File: src/rtl/timer_bank.sv
// Multi-channel programmable interval timer.
// A single free-running prescaler produces a shared tick. Each channel has an
// up-counter that compares against its own value, reloads to zero on a hit,
// and optionally stops after the first hit (one-shot). A hit sets a sticky
// interrupt that stays pending until it is acknowledged.
module timer_bank #(
  parameter int CPU_WIDTH = 16,
  parameter int CNT_WIDTH = 26,
  parameter int NUM_CH    = 2,
  parameter int PSC_WIDTH = 8
) (
  input  logic                          clk,
  input  logic                          rst,
  input  logic [PSC_WIDTH-1:0]          psc,
  input  logic [NUM_CH-1:0]             en,
  input  logic [NUM_CH-1:0]             mode,
  input  logic [NUM_CH-1:0]             load,
  input  logic [NUM_CH*CNT_WIDTH-1:0]   cmp,
  input  logic [NUM_CH-1:0]             irq_ack,
  output logic [NUM_CH-1:0]             irq,
  output logic [NUM_CH-1:0]             running,
  output logic [NUM_CH*CPU_WIDTH-1:0]   count
);

  logic [PSC_WIDTH-1:0] psc_cnt;
  logic                 tick;

  // Tick when the prescaler reaches the divide value. If psc is lowered
  // below the current psc_cnt, the counter simply runs on and wraps to 0.
  assign tick = (psc_cnt == psc);

  // Shared prescaler: free-running, cleared on every tick.
  always_ff @(posedge clk) begin
    if (rst) begin
      psc_cnt <= '0;
    end else if (tick) begin
      psc_cnt <= '0;
    end else begin
      psc_cnt <= psc_cnt + 1'b1;
    end
  end

  for (genvar i = 0; i < NUM_CH; i++) begin : g_ch
    logic [CNT_WIDTH-1:0] cnt_r;
    logic                 run_r;
    logic                 irq_r;
    logic [CNT_WIDTH-1:0] cmp_ch;
    logic                 adv;
    logic                 hit;

    assign cmp_ch = cmp[i*CNT_WIDTH +: CNT_WIDTH];
    // A counting opportunity for this channel; load takes precedence, so a
    // load edge never produces a hit.
    assign adv    = en[i] & run_r & tick & ~load[i];
    assign hit    = adv & (cnt_r == cmp_ch);

    // Counter and armed flag: load, then hit, then plain increment.
    // Counting past a lowered compare value wraps naturally with no hit.
    always_ff @(posedge clk) begin
      if (rst) begin
        cnt_r <= '0;
        run_r <= 1'b1;
      end else if (load[i]) begin
        cnt_r <= '0;
        run_r <= 1'b1;
      end else if (hit) begin
        cnt_r <= '0;
        if (mode[i]) begin
          run_r <= 1'b0;
        end
      end else if (adv) begin
        cnt_r <= cnt_r + 1'b1;
      end
    end

    // Sticky interrupt: a hit wins over a simultaneous acknowledge.
    always_ff @(posedge clk) begin
      if (rst) begin
        irq_r <= 1'b0;
      end else if (hit) begin
        irq_r <= 1'b1;
      end else if (irq_ack[i]) begin
        irq_r <= 1'b0;
      end
    end

    assign irq[i]     = irq_r;
    assign running[i] = run_r;

    if (CPU_WIDTH > CNT_WIDTH) begin : g_ext
      assign count[i*CPU_WIDTH +: CPU_WIDTH] = {{(CPU_WIDTH-CNT_WIDTH){1'b0}}, cnt_r};
    end else begin : g_trunc
      assign count[i*CPU_WIDTH +: CPU_WIDTH] = cnt_r[CPU_WIDTH-1:0];
    end
  end

endmodule

File: config.mk
export PLATFORM = ihp-sg13g2
export DESIGN_NAME = timer_bank
export DESIGN_NICKNAME = d
export VERILOG_FILES = /design/src/rtl/timer_bank.sv
export SDC_FILE = /design/constraint.sdc
export NUM_CORES = 1
export LEC_CHECK = 0
export BUFFER_PORTS_ARGS = -buffer_cell sg13g2_buf_4
export CAP_MARGIN = 20
export CORE_ASPECT_RATIO = 0.5
export CORE_MARGIN = 25
export CORE_UTILIZATION = 41
export CTS_CLUSTER_SIZE = 6
export DETAILED_ROUTE_END_ITERATION = 16
export PLACE_DENSITY_LB_ADDON = 0.25
export SYNTH_ARGS = -nofsm -noshare
export SYNTH_HDL_FRONTEND = slang
export SYNTH_SLANG_ARGS = --single-unit
File: constraint.sdc
create_clock -name clk -period 2.4 [get_ports clk]
set_input_delay 0.24 -clock clk [delete_from_list [all_inputs] [get_ports clk]]
set_output_delay 0.24 -clock clk [all_outputs]
set_load 0.02 [all_outputs]
Word-level counts from Yosys, hierarchy flattened
Index checks and enable logic that the tools add are counted.

Register bits after elaboration: 64. Input port bits: 70. Output and inout port bits: 36. Logic and storage cells: 36.

$add $sub $neg: 3. Eq/ne operators: 3. Muxes and demuxes: 4. Bitwise logic cells: 10. Reductions and logical operators: 9.

Operators with widths (number): $add A26 B1 Y26 const B (2); $eq A26 B26 Y1 (2); $add A8 B1 Y8 const B (1); $and A1 B1 Y1 (8); $eq A8 B8 Y1 (1); $reduce_or A2 Y1 (3); $reduce_or A3 Y1 (2); $mux W1 (4); $reduce_and A2 Y1 (2); $reduce_bool A2 Y1 (2); $not A1 Y1 (2).

Depth between registers and ports, before layout
Gate-level depths: netlist of run 1.

Depth in word-level cells: 5. Mapped depth: 9. Mapped depth without buffers: 6.

Worst setup path after synthesis of run 1
OpenSTA, ideal clock, no wires.

Kind: reg2reg. From: register psc_cnt[0]. To: register g_ch[1].cnt_r[13]. Library setup time: 0.120 ns. Arrival time: 1.272 ns. Required time: 2.280 ns. Path slack: 1.008 ns. Stages on the path, launching flop included: 9. Buffers on the path: 2. Period minus slack after synthesis: 1.392 ns. Path through: dfrbpq_1 xnor2_1 nand4_1 buf_8 nor4_2 buf_8 nand3_1 xor2_1 nor2_2.

Word-level cells in the longest chain between the ends: 5.

RTL lines: start, declared (RTL line 25) `logic [PSC_WIDTH-1:0] psc_cnt;`; start signal, assigned (RTL line 39) `psc_cnt <= psc_cnt + 1'b1;`; $eq A8 B8 Y1 * (RTL line 30) `assign tick = (psc_cnt == psc);`; $and A1 B1 Y1 * (2 in a row) (RTL line 54) `assign adv = en[i] & run_r & tick & ~load[i];`; $and A1 B1 Y1 (RTL line 55) `assign hit = adv & (cnt_r == cmp_ch);`; $reduce_or A3 Y1 (no line); end signal, assigned (RTL line 72) `cnt_r <= cnt_r + 1'b1;`; end, declared (RTL line 44) `logic [CNT_WIDTH-1:0] cnt_r;`.

Mark *: on every way between the ends. The rest lies on a longest branch, timed or not. A chain may end at the register's enable or synchronous reset.

Worst setup path in the final report of run 1
From: register psc_cnt[6]. To: register g_ch[0].cnt_r[5].

Word-level cells in the longest chain between the ends: 5.

RTL lines (RTL line): $eq A8 B8 Y1 * (30); $and A1 B1 Y1 * (2 in a row) (54); $and A1 B1 Y1 (55); $reduce_or A3 Y1 (no line); end signal, assigned (72); end, declared (44).

Marked as above.

==> results of run 1 <==
state kept, by name (all words and copies together), names as in the netlist:
name	cells
g_ch.irq_r	2
g_ch.cnt_r	52
psc_cnt	8
g_ch.run_r	2
power by group through the flow:
stage / combinational [uW] / sequential (uW) / clock (uW)
after CTS: 130 / 1450 / 1400
after global placement: 129 / 1460 / 0
after detailed placement: 129 / 1460 / 0
final: 130 / 1450 / 1380
after global routing: 142 / 1450 / 1460
after floorplan: 62.6 / 1460 / 0
synthesized netlist by cell type, drive strengths merged (2+ instances only):
| cell type | n | area share (%) |
|---|---|---|
| nand2b | 2 | 0.25 |
| xnor2 | 82 | 16 |
| nand4 | 32 | 4.8 |
| dfrbpq | 64 | 43 |
| and2 | 5 | 0.63 |
| and3 | 7 | 1.2 |
| or3 | 3 | 0.53 |
| a21oi | 5 | 0.63 |
| and4 | 5 | 1.0 |
| buf | 54 | 7.7 |
| inv | 12 | 0.90 |
| nand2 | 26 | 2.6 |
| o21ai | 3 | 0.38 |
| nand3 | 18 | 2.3 |
| nor2 | 65 | 6.9 |
| nor3 | 11 | 1.6 |
| nor4 | 5 | 0.90 |
| nand3b | 2 | 0.35 |
| xor2 | 34 | 6.8 |
| or2 | 3 | 0.40 |
metal layers:
| metal | wire length (um) | GRT usage (%) | vias to the layer above |
|---|---|---|---|
| Metal2 | 8050 | 14.9 | 1258 |
| Metal1 | - | - | 1690 |
| Metal4 | 114 | 0 | 0 |
| Metal3 | 6240 | 9.31 | 20 |
| Metal5 | 0 | 0 | - |
cell type report:
cell class / instances / area (um^2)
clock buffers: 17 / 749
fillers: 942 / 7450
inverters: 12 / 65.3
multi-input cells: 309 / 3470
flip-flops and latches: 64 / 3140
tie cells: 64 / 464
repair buffers: 120 / 1650
kinds of logic after synthesis:
family,Yosys count,synth area share (%)
other,1,0.100
flip-flops,64,43.3
AO/OA/AOI/OAI,8,1.00
AND/OR/NAND/NOR,185,23.7
buffers and inverters,66,8.63
XOR/XNOR,116,23.3
worst reg2reg max path, delay by kind of cell, from the launching register on:
| family | cells | stage delay (ps) |
|---|---|---|
| simple gates | 4 | 660 |
| buf+inv | 3 | 560 |
| compound gates | 1 | 80 |
| xor+xnor | 1 | 120 |
| flops | 1 | 230 |
how the worst max path moves through the flow:
stage	cells past startpoint	to	startpoint
after floorplan	8	g_ch[1].cnt_r[13]	psc_cnt[0]
after global placement	10	g_ch[0].cnt_r[5]	psc[1]
after detailed placement	9	g_ch[1].cnt_r[7]	psc[0]
after CTS	9	g_ch[0].cnt_r[25]	psc_cnt[6]
after global routing	8	g_ch[1].cnt_r[25]	psc_cnt[0]
final	9	g_ch[0].cnt_r[5]	psc_cnt[6]
per-stage QoR:
step | util [%] | hold WS (ps) | setup WS, ps | cells | power (uW)
final | 56.1 | 107 | 629 | 586 | 2960
after floorplan | - | 273 | 1010 | 503 | 1520
after global routing | 56.1 | 88.8 | 484 | 586 | 3050
after global placement | 51.7 | 305 | 628 | 569 | 1590
after detailed placement | 51.7 | 312 | 587 | 569 | 1590
after CTS | 56.1 | 95.0 | 634 | 586 | 2980
cells in the final DEF (no fill, tap or decap), drive strengths merged, types with 11 or more instances in the layout:
master  Yosys  final
buf        54    137
xnor2      82     82
nor2       65     65
dfrbpq     64     64
tiehi       1     64
xor2       34     34
nand4      32     32
nand2      26     26
nand3      18     18
inv        12     12
nor3       11     11
==> metrics.csv, run 1 <==
stage;metric;value;unit
run_status;status;complete, but fails checks;
run_status;failing checks;max-fanout violations;
setup_path;Crit Reg-Reg Endpoint;g_ch[0].cnt_r[5];
power_and_ir_drop;worst ir drop on vdd;6.47;mV
logic_synthesis;flops & latches, synth;64;
setup_path;arrival time worst endpoint;1930;ps
floorplan;I/O pin count;106;
setup_path;CP Capture Type;register;
sta;Final min period;1770;ps
floorplan;full die area;0.0342;mm^2
setup_path;Critical Path Source Type;register;
setup_path;CP delay by family, top;simple AND/OR/NAND/NOR gates;
power_and_ir_drop;P_sw;437;uW
sta;FMAX;565;MHz
logic_synthesis;Cell Area, Synth;0.00723;mm^2
setup_path;FF-to-FF path depth;9;
clock_tree;clock buffer depth;2;
sta;Hold Fails Final Rpt;0;
logic_synthesis;Distinct cells, synth;31;
clock_tree;# resized after CTS;0;
clock_tree;Clock Pin Slew Worst Setup and Hold Paths;30;ps
setup_path;Crit-path slowest cell;dfrbpq_1;
power_and_ir_drop;PwrDens;310;mW/mm^2
placed_design;routability cong.;0.531;
global_route;largest net degree at the start of global routing;17;
floorplan;Core Area;0.0170;mm^2
power_and_ir_drop;P_int;2520;uW
sta;final setup TNS;0;ps
drt;vias;2968;
power_and_ir_drop;Clock Power Share;46.6;%
global_route;vias in the first global route;3201;
sta;Max transition margin;84.8;%
drt;DRT Wirelength;14.4;mm
clock_tree;htree depth;4;
sta;max-fanout violation count;1;
power_and_ir_drop;total leakage power;0.526;uW
floorplan;initial core utilization;42.6;%
sta;Slew Viols, Final;0;
placed_design;Post-DP HPWL;12.0;mm
min_path;hold path depth;2;
min_path;hold endpoint;g_ch[1].irq_r;
logic_synthesis;register area share after synthesis;43.3;%
drt;WL per Instance;24.6;um
drt;vias per std cell;5.06;
logic_synthesis;ys flop type;dfrbpq_1;
sta;RSZ-0062 raised after global routing;false;
min_path;Min-Delay Startpoint;rst;
setup_path;CP Data Required Time;2560;ps
logic_synthesis;Avg Inst Size Synth;16.4;um^2
floorplan;Die Y;144;um
setup_path;Setup Crit Path Kind;reg2reg;
setup_path;CP most frequent cell;buf_1;
clock_tree;Root Buffer;buf_8;
drt;1st-pass router iterations;4;
cells_and_area;Inserted Diodes;0;
run;Max Cap Viol;0;
floorplan;Rows;24;
drt;DRC Markers;0;
setup_path;R2R setup slack;630;ps
setup_path;Worst Path Buf+Inv;3;
global_route;Overall Global Routing Usage;5.86;%
floorplan;die width;238;um
power_and_ir_drop;Flop pwr share;49.0;%
setup_path;Crit path largest cell delay;230;ps
clock_tree;clock sinks;64;
sta;Tcrit/Tclk final;73.8;%
clock_tree;cts bufs inserted;17;
drt;Post-DRT Antenna Nets;0;
global_route;antenna violations before repair;0;
placed_design;dpl cell area;0.00878;mm^2
power_and_ir_drop;Gate power share;4.4;%
clock_tree;# hold bufs at CTS;0;
logic_synthesis;Synth Warn #;1;
placed_design;number of port buffers;105;
clock_tree;Clock Latency Late Sink;300;ps
sta;Final Setup Violations;0;
global_route;gr ovfl total;0;
drt;Starting DRT DRC Count;134;
setup_path;Crit Path Max Fanout;7;
cells_and_area;Final nets;658;
cells_and_area;share of cells above drive strength 1;23.4;%
setup_path;crit-path cells;xnor2_1 > nand4_1 > buf_1 > nor3_2 > buf_1 > buf_1 > nand4_1 > or2_1 > a21oi_1;
power_and_ir_drop;switching fraction of total power;14.8;%
sta;Worst Tran Pin Value;381;ps
logic_synthesis;Post-Synthesis Cells;440;
cells_and_area;area growth from synthesis to layout;31.8;%
setup_path;reg2reg start;psc_cnt[6];
global_route;first-pass GRT wire length;22.0;mm
cells_and_area;Design Area, Final;0.00953;mm^2
clock_tree;CTS tree;built;
sta;Clock Skew;6.68;ps
clock_tree;setup repair bufs after CTS;0;
floorplan;Tapcells;0;
min_path;worst hold path class;in2reg;
Note: power is estimated with default switching activity, not from simulation.
==> inputs of run 2 (changes only) <==
ABC_AREA = 1   (was not set)
clock period = 1.7 ns   (was 2.4 ns; I/O delays follow)
==> run 2 against run 1 <==
The run ends with max-fanout violations, negative setup slack unresolved. Synthesized cell count up 21%. Final cell count is 31% higher. Synthesized area shrank 1.7%. Highest routed layer is now Metal5. Via count is 33% higher. Maximum frequency increased by 1.2%. Core utilization up 6.7 points. Combinational power increased by 67%. Die area decreased by 1.2%. Clock-buffer cell count unchanged. Clock skew hardly changed. Non-clock buffer count rose by 84. Sequential share of layout area decreased by 3.1 points.
==> metrics.csv, run 2 <==
stage;metric;value;unit;change
sta;Clock Skew;6.82;ps;was 6.68 ps
clock_tree;Root Buffer;buf_8;;unchanged
clock_tree;clock buffer depth;2;;unchanged
sta;FMAX;572;MHz;was 565 MHz
logic_synthesis;ys flop type;dfrbpq_1;;unchanged
cells_and_area;most common cell after layout, fill and taps aside;buf_4;;unchanged
drt;DRC Markers;0;;unchanged
floorplan;die width;236;um;was 238 um
sta;Slew Viols, Final;0;;unchanged
logic_synthesis;flops & latches, synth;64;;unchanged
sta;worst setup margin;-49.6;ps;was 629 ps
placed_design;routability cong.;0.550;;was 0.531
logic_synthesis;Post-synth top cells;79 x inv_1, 78 x nor2_1, 64 x dfrbpq_1, 64 x nor3_1, 50 x nand2_1;;was 82 x xnor2_1, 64 x dfrbpq_1, 58 x nor2_1
sta;Tcrit/Tclk final;103;%;was 73.8%
sta;Final min period;1750;ps;was 1770 ps
placed_design;number of port buffers;105;;unchanged
cells_and_area;area growth from synthesis to layout;48.9;%;was 31.8%
run_status;failing checks;max-fanout violations, negative setup slack;;was max-fanout violations
setup_path;Crit Path Max Fanout;3;;was 7
logic_synthesis;Synth area leader;dfrbpq_1;;unchanged
setup_path;arrival time worst endpoint;1930;ps;about the same
floorplan;Tapcells;0;;unchanged
setup_path;CP Data Required Time;1880;ps;was 2560 ps
drt;vias;3951;;was 2968
sta;final setup TNS;-198;ps;was 0 ps
logic_synthesis;Distinct cells, synth;26;;was 31
cells_and_area;largest registers;g_ch.cnt_r (52), psc_cnt (8);;unchanged
clock_tree;cts bufs inserted;17;;unchanged
min_path;worst hold path class;in2reg;;unchanged
floorplan;initial core utilization;42.2;%;was 42.6%
setup_path;Crit path largest cell delay;190;ps;was 230 ps
power_and_ir_drop;worst ir drop on vdd;6.25;mV;was 6.47 mV
run_status;status;complete, but fails checks;;unchanged
logic_synthesis;Synth Warn #;1;;unchanged
floorplan;Rows;24;;unchanged
global_route;gr ovfl total;0;;unchanged
clock_tree;Clock Latency Late Sink;300;ps;about the same
sta;RSZ-0062 raised after global routing;true;;was false
setup_path;Crit-path slowest cell;dfrbpq_2;;was dfrbpq_1
floorplan;Die Y;143;um;was 144 um
drt;1st-pass router iterations;4;;unchanged
power_and_ir_drop;Total Power;4210;uW;was 2960 uW
clock_tree;clock sinks;64;;unchanged
setup_path;crit-path cells;xnor2_1 > nand2_2 > nor2_2 > buf_2 > nand2_2 > nor2b_2 > inv_2 > nor3_2 > nand2_2 > nor2_2 > nand4_1 > nor3_2 > inv_2 > nor2_2 > nand2_1 > nand2_1 > nor2_1;;was xnor2_1 > nand4_1 > buf_1 > nor3_2 > buf_1 > buf_1 > nand4_1 > or2_1 > a21oi_1
global_route;antenna violations before repair;0;;unchanged
floorplan;I/O pin count;106;;unchanged
clock_tree;CTS tree;built;;unchanged
cells_and_area;share of cells above drive strength 1;28.4;%;was 23.4%
clock_tree;htree depth;4;;unchanged
placed_design;Post-DP HPWL;13.9;mm;was 12.0 mm
global_route;vias in the first global route;4114;;was 3201
cells_and_area;FILL cells;912;;was 942
drt;vias per std cell;5.13;;was 5.06
logic_synthesis;register area share after synthesis;44.1;%;was 43.3%
logic_synthesis;Cell Area, Synth;0.00711;mm^2;was 0.00723 mm^2
logic_synthesis;largest cells by area after synthesis;dfrbpq_1 44%, nor3_1 8.2%, nor2_1 8.0%, inv_1 6.0%, nand2_1 5.1%;;was dfrbpq_1 43%, xnor2_1 16%, xor2_1 6.8%, nor2_1 5.8%, nand4_1 4.8%
global_route;first-pass GRT wire length;25.8;mm;was 22.0 mm
power_and_ir_drop;total leakage power;0.459;uW;was 0.526 uW
cells_and_area;most flop-heavy register;g_ch.cnt_r;;unchanged
cells_and_area;Inserted Diodes;0;;unchanged
floorplan;full die area;0.0338;mm^2;was 0.0342 mm^2
logic_synthesis;post-synth top area share;44.1;%;was 43.3%
drt;WL per Instance;22.2;um;was 24.6 um
global_route;largest net degree at the start of global routing;17;;unchanged
logic_synthesis;most common cell in the netlist;inv_1;;was xnor2_1
cells_and_area;Final nets;842;;was 658
drt;DRT Wirelength;17.1;mm;was 14.4 mm
sta;Final Setup Violations;7;;was 0
clock_tree;Clock Pin Slew Worst Setup and Hold Paths;30;ps;about the same
drt;Starting DRT DRC Count;248;;was 134
logic_synthesis;Avg Inst Size Synth;13.4;um^2;was 16.4 um^2
global_route;Overall Global Routing Usage;6.81;%;was 5.86%
setup_path;Setup Crit Path Kind;reg2reg;;unchanged
floorplan;Core Area;0.0169;mm^2;was 0.0170 mm^2
logic_synthesis;Post-Synthesis Cells;531;;was 440
sta;Max transition margin;90.4;%;was 84.8%
cells_and_area;max FFs per register;52;;unchanged
drt;Post-DRT Antenna Nets;0;;unchanged
sta;Worst Tran Pin Value;240;ps;was 381 ps
setup_path;Critical Path Source Type;register;;unchanged
power_and_ir_drop;PwrDens;397;mW/mm^2;was 310 mW/mm^2
sta;max-fanout violation count;1;;unchanged
setup_path;CP Capture Type;register;;unchanged
sta;Hold Fails Final Rpt;0;;unchanged
run;Max Cap Viol;0;;unchanged
cells_and_area;most frequent cells in the layout;109 x buf_4, 79 x buf_1, 70 x nor2_1;;was 105 x buf_4, 82 x xnor2_1, 64 x dfrbpq_1, 64 x tiehi, 58 x nor2_1
## run 2: cell types whose count changed in the layout (fill, tap and decap cells not counted), sizes merged, moves of 15 or more
cell,before,now
nand2b,2,17
xor2,34,15
nand2,26,52
nor2,65,83
xnor2,82,16
inv,12,79
nor3,11,70
buf,137,221
## run 2: area by class of cell
| cell class | instances | area [um^2] | area share (%) |
|---|---|---|---|
| inverters | 79 | 450 | 4.25 |
| flip-flops and latches | 64 | 3150 | 29.8 |
| multi-input cells | 342 | 3430 | 32.4 |
| repair buffers | 204 | 2340 | 22.1 |
| tie cells | 64 | 464 | 4.39 |
| clock buffers | 17 | 749 | 7.08 |
## run 2: path summary, 6_finish.rpt
path / startpoint / to / slack, ps / cells past startpoint
worst max-delay path: psc_cnt[4] / g_ch[1].cnt_r[25] / -50 / 17
worst min register to register: g_ch[0].cnt_r[25] / g_ch[0].cnt_r[25] / 310 / 1
worst min-delay path: rst / g_ch[1].irq_r / 30 / 2
worst max register to register: psc_cnt[4] / g_ch[1].cnt_r[25] / -50 / 17
## run 2: power by group
group	internal [uW]	switching [uW]	total (uW)
Combinational	127	89.6	217
Sequential	2040	2.36	2040
Clock	1410	543	1950
Total	3570	635	4210
## run 2: routing by layer
layer / part of all wire [%] / wire length (um) / GRT usage (%)
Metal2: 55 / 9360 / 17.1
Metal3: 42 / 7250 / 10.7
Metal4: 2.7 / 462 / 0.281
Metal5: 0.059 / 10 / 0
## run 2: critical path: cells and delay by family (launching register included)
kind / cells / cell delay [ps]
and+or+nand+nor: 13 / 1110
buffers and inverters: 3 / 210
DFF: 1 / 190
xor gates and xnor gates: 1 / 110
## run 2: timing repair
action,in CTS,in global routing
setup buffers,10,22
resized for setup,17,60
hold endpoints to repair,0,0
gates cloned,0,0
hold buffers,0,0
pin swaps,9,23
setup endpoints to repair,10,47
## run 2: cell families (layout without fill, tap and decap cells)
logic type,after synthesis,after routing,share of synthesized area (%)
compound gates,34,34,5.05
other cells,1,64,0.102
xor+xnor,31,31,6.33
flops,64,64,44.1
buf+inv,124,300,10.7
simple gates,277,277,33.7
## run 2: through the flow
stage	utilization (%)	worst slack, ps	instances	instance area, um^2	hold WS, ps
2_1_floorplan	-	26.2	594	7570	223
3_3_place_gp	55.3	-63.4	726	9320	288
3_5_place_dp	55.3	-104	726	9320	299
4_1_cts	60.6	-5.50	753	10200	25.4
5_1_grt	62.8	-232	770	10600	27.1
6_report	62.8	-49.6	770	10600	33.5
==> inputs of run 3 (changes only) <==
CELL_PAD_IN_SITES_DETAIL_PLACEMENT = 1   (was not set)
CELL_PAD_IN_SITES_GLOBAL_PLACEMENT = 2   (was not set)
CORE_UTILIZATION = 33   (was 41)
==> run 3 against run 2 <==
The run still ends with max-fanout violations, negative setup slack unresolved. Final cell count grew 0.78%. Global-route usage is 0.33 points lower. Worst setup slack improved by 39 ps. Combinational power fell by 4%. Register-to-register slack improved by 40 ps. Critical path depth fell by 3. Via count decreased by 2.2%. Largest cell class unchanged.
==> metrics.csv, run 3 (synthesis results as in run 2) <==
stage;metric;value;unit;change
run_status;status;complete, but fails checks;;unchanged
run_status;failing checks;max-fanout violations, negative setup slack;;unchanged
cells_and_area;Design Area, Final;0.0106;mm^2;about the same
setup_path;arrival time worst endpoint;1890;ps;was 1930 ps
setup_path;FF-to-FF path depth;14;;was 17
cells_and_area;largest registers;g_ch.cnt_r (52), psc_cnt (8);;unchanged
setup_path;CP Data Required Time;1880;ps;about the same
setup_path;Crit Reg-Reg Endpoint;g_ch[0].cnt_r[19];;was g_ch[1].cnt_r[25]
power_and_ir_drop;PwrDens;398;mW/mm^2;was 397 mW/mm^2
global_route;largest net degree at the start of global routing;17;;unchanged
setup_path;reg2reg start;psc_cnt[2];;was psc_cnt[4]
setup_path;Setup Crit Path Kind;reg2reg;;unchanged
floorplan;Tapcells;0;;unchanged
power_and_ir_drop;Gate power share;4.9;%;was 5.1%
floorplan;Die Y;154;um;was 143 um
power_and_ir_drop;worst ir drop on vdd;6.06;mV;was 6.25 mV
placed_design;dpl cell area;0.00944;mm^2;was 0.00932 mm^2
clock_tree;htree depth;4;;unchanged
sta;Worst Tran Pin Value;227;ps;was 240 ps
drt;Starting DRT DRC Count;184;;was 248
power_and_ir_drop;Flop pwr share;48.5;%;about the same
cells_and_area;area growth from synthesis to layout;49.0;%;was 48.9%
cells_and_area;most frequent cells in the layout;107 x buf_4, 88 x buf_1, 74 x inv_1;;was 109 x buf_4, 79 x buf_1, 70 x nor2_1
sta;FMAX;584;MHz;was 572 MHz
placed_design;DP Cell Count;739;;was 726
clock_tree;clock sinks;64;;unchanged
placed_design;Placement Setup Slack;-107;ps;was -104 ps
cells_and_area;Non-Filler Instances;776;;was 770
clock_tree;Clock Pin Slew Worst Setup and Hold Paths;30;ps;about the same
clock_tree;cts bufs inserted;17;;unchanged
sta;Hold Fails Final Rpt;0;;unchanged
floorplan;full die area;0.0396;mm^2;was 0.0338 mm^2
setup_path;Crit Path Max Fanout;4;;was 3
sta;RSZ-0062 raised after global routing;true;;unchanged
power_and_ir_drop;P_sw;648;uW;was 635 uW
drt;vias;3863;;was 3951
cells_and_area;FILL cells;1502;;was 912
placed_design;Post-DP HPWL;15.9;mm;was 13.9 mm
floorplan;I/O pin count;106;;unchanged
cells_and_area;most common cell after layout, fill and taps aside;buf_4;;unchanged
power_and_ir_drop;total leakage power;0.655;uW;was 0.459 uW
floorplan;Rows;27;;was 24
drt;WL per Instance;24.7;um;was 22.2 um
sta;Clock Skew;8.32;ps;was 6.82 ps
sta;Max transition margin;90.9;%;was 90.4%
sta;WHS;27.8;ps;was 33.5 ps
clock_tree;CTS tree;built;;unchanged
cells_and_area;Final nets;848;;was 842
setup_path;R2R setup slack;-10;ps;was -50 ps
clock_tree;Clock Latency Late Sink;300;ps;about the same
cells_and_area;Inserted Diodes;0;;unchanged
power_and_ir_drop;P_int;3570;uW;about the same
setup_path;Crit. Startpoint;psc_cnt[2];;was psc_cnt[4]
drt;DRT Wirelength;19.2;mm;was 17.1 mm
global_route;antenna violations before repair;0;;unchanged
floorplan;die width;258;um;was 236 um
global_route;vias in the first global route;4283;;was 4114
min_path;worst hold path class;in2reg;;unchanged
setup_path;CP Capture Type;register;;unchanged
drt;vias per std cell;4.98;;was 5.13
placed_design;number of port buffers;105;;unchanged
sta;max-fanout violation count;1;;unchanged
setup_path;critical path endpoint;g_ch[0].cnt_r[19];;was g_ch[1].cnt_r[25]
drt;1st-pass router iterations;4;;unchanged
sta;Tcrit/Tclk final;101;%;was 103%
cells_and_area;share of cells above drive strength 1;26.8;%;was 28.4%
global_route;gr ovfl total;0;;unchanged
power_and_ir_drop;switching fraction of total power;15.4;%;was 15.1%
min_path;Min-Delay Startpoint;rst;;unchanged
sta;worst setup margin;-10.9;ps;was -49.6 ps
global_route;first-pass GRT wire length;28.8;mm;was 25.8 mm
cells_and_area;max FFs per register;52;;unchanged
cells_and_area;most flop-heavy register;g_ch.cnt_r;;unchanged
run;Max Cap Viol;0;;unchanged
drt;DRC Markers;0;;unchanged
drt;Post-DRT Antenna Nets;0;;unchanged
floorplan;initial core utilization;33.7;%;was 42.2%
clock_tree;clock buffer depth;2;;unchanged
clock_tree;Root Buffer;buf_8;;unchanged
floorplan;Core Area;0.0211;mm^2;was 0.0169 mm^2
sta;Final Setup Violations;2;;was 7
placed_design;routability cong.;0.505;;was 0.550
sta;Slew Viols, Final;0;;unchanged
setup_path;Critical Path Source Type;register;;unchanged
sta;Final min period;1710;ps;was 1750 ps
global_route;Overall Global Routing Usage;6.48;%;was 6.81%
power_and_ir_drop;Clock Power Share;46.6;%;was 46.3%
[run 3: layer usage]
metal / track usage (%) / wire (um) / vias to the layer above
Metal1: - / - / 2164
Metal2: 17.0 / 11500 / 1682
Metal3: 9.71 / 7650 / 17
Metal4: 0 / 84 / 0
Metal5: 0 / 0 / -
[run 3: worst min-delay path by stage]
stage / to / slack, ps / cells after the start
global route: g_ch[0].irq_r / 20 / 2
CTS: g_ch[0].irq_r / 20 / 2
global placement: g_ch[1].run_r / 290 / 2
floorplan: g_ch[0].irq_r / 220 / 1
finish: g_ch[0].irq_r / 30 / 2
detailed placement: g_ch[1].irq_r / 300 / 2
[run 3: through the flow]
step                      setup TNS (ps)  total power, uW  util (%)
after floorplan                        0             2130         -
after global placement             -36.2             2260      44.7
after detailed placement            -352             2260      44.7
after CTS                          -23.8             4240      48.7
after global routing               -2560             4340      50.2
final                              -20.7             4210      50.2
[run 3: worst max-delay path: stages (launching register included)]
cell and delay [ps]:
dfrbpq_2 190, xnor2_1 110, nand2_2 60, nor2_2 70, nand3_1 110, buf_4 110, nor3_2 90, nand4_1 150
nor3_2 110, nand4_1 170, nor3_2 160, nand3_1 110, buf_1 100, nand2_2 30, nor2_1 40
[run 3: power by group through the flow]
stage | Combinational (uW) | Sequential, uW | Clock [uW]
2_1_floorplan | 76.2 | 2060 | 0
3_3_place_gp | 202 | 2060 | 0
3_5_place_dp | 204 | 2060 | 0
4_1_cts | 205 | 2040 | 1990
5_1_grt | 229 | 2040 | 2070
6_report | 208 | 2040 | 1960
[run 3: timing repair]
action / in CTS / in global routing
setup endpoints to repair: 9 / 39
setup buffers: 4 / 18
hold buffers: 0 / 0
gates resized for setup: 13 / 51
pin swaps: 3 / 25
[run 3: final cells by class]
type	instances	area, um^2	area share, %
Timing Repair Buffer	210	2370	22.4
Sequential cell	64	3150	29.7
Inverter	79	439	4.14
Clock buffer	17	749	7.07
Tie cell	64	464	4.38
Multi-Input combinational cell	342	3420	32.3
